**config.mk**
```make
export PLATFORM = asap7
export DESIGN_NAME = muldiv_unit
export DESIGN_NICKNAME = d
export VERILOG_FILES = /design/src/rtl/muldiv_unit.sv
export SDC_FILE = /design/constraint.sdc
export NUM_CORES = 1
export LEC_CHECK = 0
export ABC_AREA = 1
export BUFFER_PORTS_ARGS = -buffer_cell BUFx2_ASAP7_75t_R
export CAP_MARGIN = 5
export CORE_UTILIZATION = 30
export CORNER = BC
export DETAILED_ROUTE_END_ITERATION = 8
export PLACE_DENSITY = 0.44
export SYNTH_ARGS = -nofsm -noshare
export SYNTH_HDL_FRONTEND = slang
export SYNTH_SLANG_ARGS = --single-unit
```
**constraint.sdc**
```tcl
# times in ps, capacitances in fF
create_clock -name clk -period 1440 [get_ports clk]
set_clock_uncertainty 10 [all_clocks]
set_input_delay 288 -clock clk [delete_from_list [all_inputs] [get_ports clk]]
set_output_delay 288 -clock clk [all_outputs]
set_load 1 [all_outputs]
```
**src/rtl/muldiv_unit.sv**
```systemverilog
// Iterative multiply/divide unit with architectural HI/LO registers.
// Shift-add multiply and restoring divide, BITS_PER_CYCLE bits per edge.
module muldiv_unit #(
    parameter int WIDTH          = 32,
    parameter int BITS_PER_CYCLE = 1
) (
    input  logic             clk,
    input  logic             reset,
    input  logic             start,
    input  logic [2:0]       op,
    input  logic [WIDTH-1:0] a,
    input  logic [WIDTH-1:0] b,
    output logic             busy,
    output logic             done,
    output logic             div_zero,
    output logic [WIDTH-1:0] hi,
    output logic [WIDTH-1:0] lo
);

    localparam int ITERS = WIDTH / BITS_PER_CYCLE;
    localparam int CW = $clog2(ITERS + 1);
    localparam logic [CW-1:0] LAST = CW'(ITERS - 1);

    typedef enum logic [1:0] {IDLE, CALC, FIX} state_t;
    state_t state, state_n;

    logic [CW-1:0]      cnt;
    logic               is_div, neg_res, neg_rem, dz;
    logic [WIDTH-1:0]   x, m;
    logic [2*WIDTH-1:0] acc;

    logic [WIDTH-1:0]   x_n;
    logic [2*WIDTH-1:0] acc_n;
    logic [WIDTH:0]     r;

    logic               go, mthi, mtlo, sgn, sa, sb;
    logic [WIDTH-1:0]   abs_a, abs_b;
    logic [2*WIDTH-1:0] prod;
    logic [WIDTH-1:0]   rem_mag, hi_fix, lo_fix;

    assign busy  = (state != IDLE);
    assign go    = start && !busy && !op[2];
    assign mthi  = start && !busy && (op == 3'b100);
    assign mtlo  = start && !busy && (op == 3'b101);
    assign sgn   = ~op[0];
    assign sa    = sgn & a[WIDTH-1];
    assign sb    = sgn & b[WIDTH-1];
    assign abs_a = sa ? -a : a;
    assign abs_b = sb ? -b : b;

    always_ff @(posedge clk or posedge reset) begin
        if (reset) state <= IDLE;
        else       state <= state_n;
    end

    always_comb begin
        state_n = state;
        unique case (state)
            IDLE:    if (go) state_n = CALC;
            CALC:    if (cnt == LAST) state_n = FIX;
            FIX:     state_n = IDLE;
            default: state_n = IDLE;
        endcase
    end

    // x is the multiplier (consumed MSB first) or dividend becoming quotient
    always_comb begin
        acc_n = acc;
        x_n   = x;
        r     = '0;
        for (int i = 0; i < BITS_PER_CYCLE; i++) begin
            if (is_div) begin
                r   = {acc_n[WIDTH-1:0], x_n[WIDTH-1]};
                x_n = x_n << 1;
                if (r >= {1'b0, m}) begin
                    r      = r - {1'b0, m};
                    x_n[0] = 1'b1;
                end
                acc_n = {{(WIDTH-1){1'b0}}, r};
            end else begin
                acc_n = acc_n << 1;
                if (x_n[WIDTH-1])
                    acc_n = acc_n + {{WIDTH{1'b0}}, m};
                x_n = x_n << 1;
            end
        end
    end

    always_comb begin
        prod    = neg_res ? -acc : acc;
        rem_mag = acc[WIDTH-1:0];
        if (is_div) begin
            hi_fix = neg_rem ? -rem_mag : rem_mag;
            lo_fix = dz ? '1 : (neg_res ? -x : x);
        end else begin
            hi_fix = prod[2*WIDTH-1:WIDTH];
            lo_fix = prod[WIDTH-1:0];
        end
    end

    always_ff @(posedge clk or posedge reset) begin
        if (reset) begin
            cnt      <= '0;
            is_div   <= 1'b0;
            neg_res  <= 1'b0;
            neg_rem  <= 1'b0;
            dz       <= 1'b0;
            x        <= '0;
            m        <= '0;
            acc      <= '0;
            hi       <= '0;
            lo       <= '0;
            done     <= 1'b0;
            div_zero <= 1'b0;
        end else begin
            done     <= 1'b0;
            div_zero <= 1'b0;
            unique case (state)
                IDLE: begin
                    if (go) begin
                        cnt     <= '0;
                        is_div  <= op[1];
                        neg_res <= sa ^ sb;
                        neg_rem <= sa;
                        dz      <= op[1] && (b == '0);
                        x       <= op[1] ? abs_a : abs_b;
                        m       <= op[1] ? abs_b : abs_a;
                        acc     <= '0;
                    end
                    if (mthi) hi <= a;
                    if (mtlo) lo <= a;
                end
                CALC: begin
                    cnt <= cnt + 1'b1;
                    x   <= x_n;
                    acc <= acc_n;
                end
                FIX: begin
                    hi       <= hi_fix;
                    lo       <= lo_fix;
                    done     <= 1'b1;
                    div_zero <= dz;
                end
                default: ;
            endcase
        end
    end

endmodule
```
==> results_dict.tcl, run 1 <==
set metrics [dict create \
    max-cap-violations 0 \
    ys.warnings.count 1 \
    synth_top_area_cell "DFFASRHQNx1" \
    worstMarginPinSlew_ps 264 \
    critPathSlowestCell "INVx2" \
    netlist.area_leader.share_pct 21.8 \
    grt_use_total_pct 11.2 \
    grt_pass1_vias 24800 \
    endpoint "x[27]$_DFFE_PP0P_" \
    dr.pass1.iters 4 \
    synth_async_sr_flop_share_pct 100 \
    crit_path_end_kind "flop" \
    drt-vias-per-instance 8.06 \
    seq_area_sq_um 78.1 \
    r2r_slack_ps 813 \
    max_freq_mhz 1590 \
    crit_start "state[1]$_DFFE_PP0P_" \
    drt_iter0_drc 568 \
    gp_congestion 0.604 \
    fp.dieW_um 36.6 \
    fp.dieArea_sq_mm 0.00134 \
    io_pins 137 \
    grt-busiest-layer "M2" \
    cts-root-buf "BUFx8" \
    r2r-end "x[27]$_DFFE_PP0P_" \
    cp.arrival_ps 669 \
    seq_area_frac_synth_pct 21.8 \
    path_clk_slew_ps 16 \
    setup_ws_ps 813 \
    pre_cts_ws_ps 785 \
    hold_depth 1 \
    cts_setup_buffers 0 \
    start_util_pct 30.3 \
    crit_family "buffers and inverters" \
    core.rowCount 127 \
    ff2ff_path_depth 9 \
    path_cells "INVx1, NOR2x1, BUFx3, INVx2, AND2x2, INVx1, BUFx3, OR2x2, NAND2x1" \
    relSlewSlack_pct 17.6 \
    core_sq_mm 0.00118 \
    grt_max_degree 77 \
    max_stage_delay_ps 102 \
    utilization_pct 32.1 \
    vias 29200 \
    grt_use_m4_pct 2.18 \
    cts.sinks 206 \
    ctsHtreeMaxLevel 1 \
    die_h_um 36.6 \
    cts_buffers 14 \
    fin_nets 3371 \
    synthTopCellsByArea "DFFASRHQNx1 (22%), AO21x1 (8.8%), NAND2x1 (8.1%), OAI21x1 (7.3%), AOI21x1 (6.9%)" \
    n_fill_cell 6119 \
    cp.depth 9 \
    ys_seq_elements 206 \
    layout-drive-gt1-share_pct 24.6 \
    maxSlewViolCount 0 \
    r2r-start "state[1]$_DFFE_PP0P_" \
    gr-usage-m3_pct 23.0 \
    status "complete, no violations" \
    io_buffers 136 \
    antenna_left 0 \
    postCtsHoldBufs 0 \
    dpl.hpwl_um 10400 \
    p_switching_w 0.00150 \
    swShare_pct 52.0 \
    cp-start-kind "flop" \
    syn-cell-area_sq_um 358 \
    combPwrFrac_pct 75.7 \
    overflow 0 \
    fin_area_sq_um 380 \
    synthCells 3102 \
    routed_wl_um 12900 \
    worstSkewPairLatency_ps 70 \
    critPathBufInv 5 \
    ir_drop_mv 1.53 \
    n_antenna_cell 0 \
    place_area_sq_um 374 \
    critical_path_class "flop to flop" \
    area_growth_pct 5.95 \
    grt_use_m2_pct 27.7 \
    synth_flop_cell "DFFASRHQNx1" \
    rsz0062_at_grt "false" \
    grt_pass1_wl_um 17700 \
    finalSetupTns_ps 0 \
    setup_viol 0 \
    avgRoutedWirePerCell_um 3.55 \
    ys_types 46 \
    worst-path-max-fanout 53 \
    pwr-share-clk_pct 6.4 \
    p_leak_nw 211 \
    hold_path.class "flop to flop" \
    synth_area_per_cell_sq_um 0.115 \
    cts-resized-gates 0 \
    p_per_area_mw_per_mm2 7610 \
    cts_tree "done" \
    min_period_over_period_pct 43.6 \
    drcViolationCount 0 \
    cts_max_path_buffers 3 \
    period_needed_ps 627 \
    worstPathRequired_ps 1482 \
    hold_violations 0 \
    p_int_w 0.00139 \
    multi_input_area_sq_um 248 \
    seq_power_share_pct 17.9 \
]
[power by group through the flow]
stage / clock network [W] / logic (W) / registers [W]
after global placement: 0 / 0.00218 / 0.000521
final: 0.000185 / 0.00219 / 0.000516
after CTS: 0.000187 / 0.00218 / 0.000515
after detailed placement: 0 / 0.00218 / 0.000520
after floorplan: 0 / 0.00194 / 0.000417
after global routing: 0.000193 / 0.00228 / 0.000524
[worst min path at each step]
stage,startpoint,end
after floorplan,hi[0]$_DFFE_PP0P_,hi[0]$_DFFE_PP0P_
after global placement,acc[62]$_DFFE_PP0P_,acc[62]$_DFFE_PP0P_
after detailed placement,acc[62]$_DFFE_PP0P_,acc[62]$_DFFE_PP0P_
after CTS,acc[62]$_DFFE_PP0P_,acc[62]$_DFFE_PP0P_
after global routing,acc[62]$_DFFE_PP0P_,acc[62]$_DFFE_PP0P_
final,acc[62]$_DFFE_PP0P_,acc[62]$_DFFE_PP0P_
[cells by family after synthesis]
| logic type | after synthesis | synth area share (%) |
|---|---|---|
| fa+ha+maj | 3 | 0.151 |
| buf+inv | 571 | 8.93 |
| compound gates | 1115 | 33.8 |
| other cells | 1 | 0.0122 |
| simple gates | 1032 | 27.5 |
| xor+xnor | 174 | 7.79 |
| flops | 206 | 21.8 |
[worst reg2reg max path: cells and delay by family (launching register included)]
family,cells,stage delay [ps]
flip-flops,1,61
buffers and inverters,5,361
AND/OR/NAND/NOR,4,179
[through the flow]
step	total power, W	hold WS, ps	std cells
detailed placement	0.00270	31.9	3600
CTS	0.00288	32.4	3623
floorplan	0.00236	28.3	3307
global route	0.00299	34.2	3624
finish	0.00289	32.3	3624
global placement	0.00270	32.2	3600
[routing by layer]
layer	part of all wire (%)	up-vias	wire length, um
M1	-	10600	-
M4	7.3	134	944
M5	1.5	0	188
M6	0	0	0
M3	49	1457	6340
M2	42	17100	5400
M7	0	-	0
[state kept, by name, summed over array words and instances, names as in the netlist, 2 cells and up]
| register | flops |
|---|---|
| acc | 64 |
| hi | 32 |
| lo | 32 |
| m | 32 |
| x | 32 |
| cnt | 6 |
| state | 2 |
[layout make-up]
cell class,count,share of cell area [%]
clock buffers,16,1.21
inverters,393,4.62
repair buffers,154,3.12
multi-input cells,2324,65.4
flip-flops and latches,206,20.6
clock inverters,7,0.284
well taps,318,2.44
tie cells,206,2.37
[cells in the mapped netlist, types with 5 or more instances]
library cell	count
BUFx6f	15
BUFx2	144
INVx1	379
AND5x1	11
BUFx3	13
AND2x2	158
AND4x1	23
OR2x2	33
NOR2x2	10
NAND2x2	5
NAND3x1	56
AND2x4	5
AO22x1	7
OA22x2	58
OR3x1	8
XNOR2x2	21
DFFASRHQNx1	206
AOI22x1	8
OR4x1	23
OA21x2	162
NOR2x1	238
XOR2x2	153
OA211x2	9
AND3x1	101
AO21x1	361
AOI21x1	211
AO221x1	19
OAI21x1	224
NAND2x1	333
INVx2	11
OAI22x1	36
NOR3x1	23
BUFx4f	5
AO32x1	17
[cell usage in the layout (no fill, tap or decap), drive strengths merged, types with 3 or more instances in the layout]
cell / synthesis / layout
INV: 393 / 398
AO21: 361 / 361
NAND2: 338 / 338
NOR2: 248 / 248
OAI21: 224 / 224
AOI21: 211 / 211
DFFASRHQN: 206 / 206
TIEHI: 1 / 206
BUF: 178 / 170
AND2: 163 / 163
OA21: 162 / 162
XOR2: 153 / 153
AND3: 101 / 101
OA22: 58 / 58
NAND3: 57 / 57
OAI22: 36 / 36
OR2: 33 / 33
NOR3: 24 / 24
AND4: 23 / 23
OR4: 23 / 23
XNOR2: 21 / 21
AO221: 19 / 19
AO32: 17 / 17
AND5: 11 / 11
OA211: 9 / 9
OR3: 8 / 8
AOI22: 8 / 8
AO22: 7 / 7
OR5: 3 / 3
(Power assumes the default switching activity.)
==> run 2: changes to the inputs <==
ABC_AREA = 0   (was 1)
clock period = 645 ps   (was 1440 ps; I/O delays follow)
==> run 2 against run 1 <==
Effect of this change:
- non-clock buffer count grew 5
- via count is 13% lower
- wire length shrank 17%
- power increased by 77%
- die area down 11%
- first-iteration DRC count down 17%
- final cell count fell by 19%
- sequential cell count unchanged
- synthesized area decreased by 12%
- maximum frequency rose by 41%
- worst setup slack got worse by 610 ps
- count of clock-buffer cells in the layout rose by 3
==> results_dict.tcl, run 2 <==
set metrics [dict create \
    status "complete, no violations" \
    syn-cell-area_sq_um 315 \
    ctsHtreeMaxLevel 1 \
    cts_buffers 15 \
    fin_nets 2703 \
    gp_congestion 0.604 \
    dpl.hpwl_um 8300 \
    worstSkewPairLatency_ps 69 \
    largest_reg_flops 64 \
    n_fill_cell 5069 \
    core_sq_mm 0.00104 \
    final_cell_mix "XNOR2x2 (268), DFFASRHQNx1 (206), TIEHIx1 (206)" \
    io_buffers 136 \
    setup_viol 0 \
    synthTopCellsByCount "XNOR2x2 (268), DFFASRHQNx1 (206), AO21x1 (196), INVx1 (193), BUFx2 (191)" \
    max_stage_delay_ps 71 \
    hold_path.class "flop to flop" \
    vias 25400 \
    fp.dieW_um 34.4 \
    ys_types 43 \
    min_period_over_period_pct 69.1 \
    crit_family "compound AO/OA/AOI/OAI gates" \
    path_cells "INVx1, FAx1, INVx1, MAJx2, MAJx2, AO21x1, AO211x2, AO21x1, AO21x2, AND3x1, XNOR2x2, AO222x2" \
    drcViolationCount 0 \
    cp-start-kind "flop" \
    utilization_pct 32.2 \
    grt_pass1_vias 21600 \
    drt_iter0_drc 473 \
    seq_area_frac_synth_pct 24.8 \
    ys.warnings.count 1 \
    p_leak_nw 198 \
    worst-path-max-fanout 33 \
    postCtsHoldBufs 0 \
    routed_wl_um 10700 \
    grt_max_degree 62 \
    grt_use_total_pct 10.5 \
    max-cap-violations 0 \
    layout-drive-gt1-share_pct 39.6 \
    synthCells 2456 \
    fin_worst_hold_slack_ps 31.2 \
    grt_pass1_wl_um 15000 \
    worstMarginPinSlew_ps 233 \
    drt-vias-per-instance 8.64 \
    critPathSlowestCell "DFFASRHQNx1" \
    largest-register "acc" \
    cts_max_path_buffers 3 \
    core.rowCount 119 \
    overflow 0 \
    cts_tree "done" \
    max_freq_mhz 2240 \
    synthTopCellsByArea "DFFASRHQNx1 (25%), XNOR2x2 (14%), AO21x1 (5.4%), BUFx2 (4.4%), AND2x2 (4.2%)" \
    dr.pass1.iters 4 \
    setup_ws_ps 199 \
    cts-resized-gates 0 \
    finalSetupTns_ps 0 \
    io_pins 137 \
    period_needed_ps 446 \
    cp.arrival_ps 498 \
    die_h_um 34.4 \
    p_per_area_mw_per_mm2 15300 \
    cts.sinks 206 \
    fp.dieArea_sq_mm 0.00118 \
    area_growth_pct 6.38 \
    worstPathRequired_ps 697 \
    synth_async_sr_flop_share_pct 100 \
    netlist.area_leader.share_pct 24.8 \
    ys_seq_elements 206 \
    critPathBufInv 2 \
    pre_cts_ws_ps 191 \
    crit_path_end_kind "flop" \
    rsz0062_at_grt "false" \
    n_antenna_cell 0 \
    critical_path_class "flop to flop" \
    relSlewSlack_pct 27.2 \
    path_clk_slew_ps 15 \
    cts_setup_buffers 0 \
    antenna_left 0 \
    yosysMostFrequentCell "XNOR2x2" \
    layout_commonest_cell "XNOR2x2" \
    avgRoutedWirePerCell_um 3.66 \
    ir_drop_mv 3.95 \
    cts-root-buf "BUFx8" \
    hold_violations 0 \
    start_util_pct 30.3 \
    maxSlewViolCount 0 \
    synth_top_area_cell "DFFASRHQNx1" \
    synth_flop_cell "DFFASRHQNx1" \
    synth_area_per_cell_sq_um 0.128 \
]
==> run 2: changes by cell type after synthesis, moves of 56 or more <==
cell,before,now
XNOR2x2,21,268
NAND2x1,333,128
INVx1,379,193
OAI21x1,224,41
AOI21x1,211,38
AO21x1,361,196
NOR2x1,238,108
OR3x1,8,97
XOR2x2,153,66
OA211x2,9,88
OA21x2,162,102
NAND3x1,56,0
==> run 2: cell type report <==
| type | count | area, sq um | share of cell area [%] |
|---|---|---|---|
| flip-flops and latches | 206 | 78.1 | 23.3 |
| clock inverters | 6 | 0.598 | 0.179 |
| clock buffers | 19 | 5.09 | 1.52 |
| multi-input cells | 1849 | 213 | 63.5 |
| well taps | 298 | 8.69 | 2.60 |
| inverters | 194 | 8.54 | 2.55 |
| tie cells | 206 | 9.01 | 2.69 |
| repair buffers | 159 | 12.0 | 3.60 |
==> run 2: power breakdown <==
group	internal (W)	total (W)	switching (W)
Combinational	0.00197	0.00360	0.00163
Sequential	0.000709	0.00110	0.000387
Clock	0.000228	0.000436	0.000208
Total	0.00291	0.00513	0.00222
==> run 2: worst paths after layout <==
kind,from,endpoint,slack (ps),cells past startpoint
min,cnt[2]$_DFFE_PP0P_,cnt[2]$_DFFE_PP0P_,31,1
max in group asynchronous,reset,acc[5]$_DFFE_PP0P_,435,3
min reg2reg,cnt[2]$_DFFE_PP0P_,cnt[2]$_DFFE_PP0P_,31,1
min in group asynchronous,reset,acc[47]$_DFFE_PP0P_,58,2
max reg2reg,acc[0]$_DFFE_PP0P_,acc[9]$_DFFE_PP0P_,199,12
max,acc[0]$_DFFE_PP0P_,acc[9]$_DFFE_PP0P_,199,12
==> run 2: logic make-up after synthesis <==
kind of cell / synth area share (%)
xor gates and xnor gates: 17.2
other: 0.0139
buffers and inverters: 7.58
and+or+nand+nor: 22.1
adders and majority gates: 1.59
DFF: 24.8
AOI/OAI and AO/OA: 26.7
==> run 2: per-layer routing <==
layer	vias to the layer above	routed length, um	global-route usage, %	part of all wire [%]
M3	1292	5630	23.3	52
M6	4	0	0	0
M2	15100	4210	23.9	39
M5	4	175	1.19	1.6
M7	-	9	0.0655	0.084
M4	156	722	2.01	6.7
M1	8826	-	-	-
==> run 2: metrics by stage <==
stage / total power (W) / std cells / instance area, sq um
CTS: 0.00514 / 2937 / 335
global route: 0.00530 / 2937 / 335
detailed placement: 0.00469 / 2912 / 329
floorplan: 0.00416 / 2661 / 324
global placement: 0.00468 / 2912 / 329
finish: 0.00513 / 2937 / 335
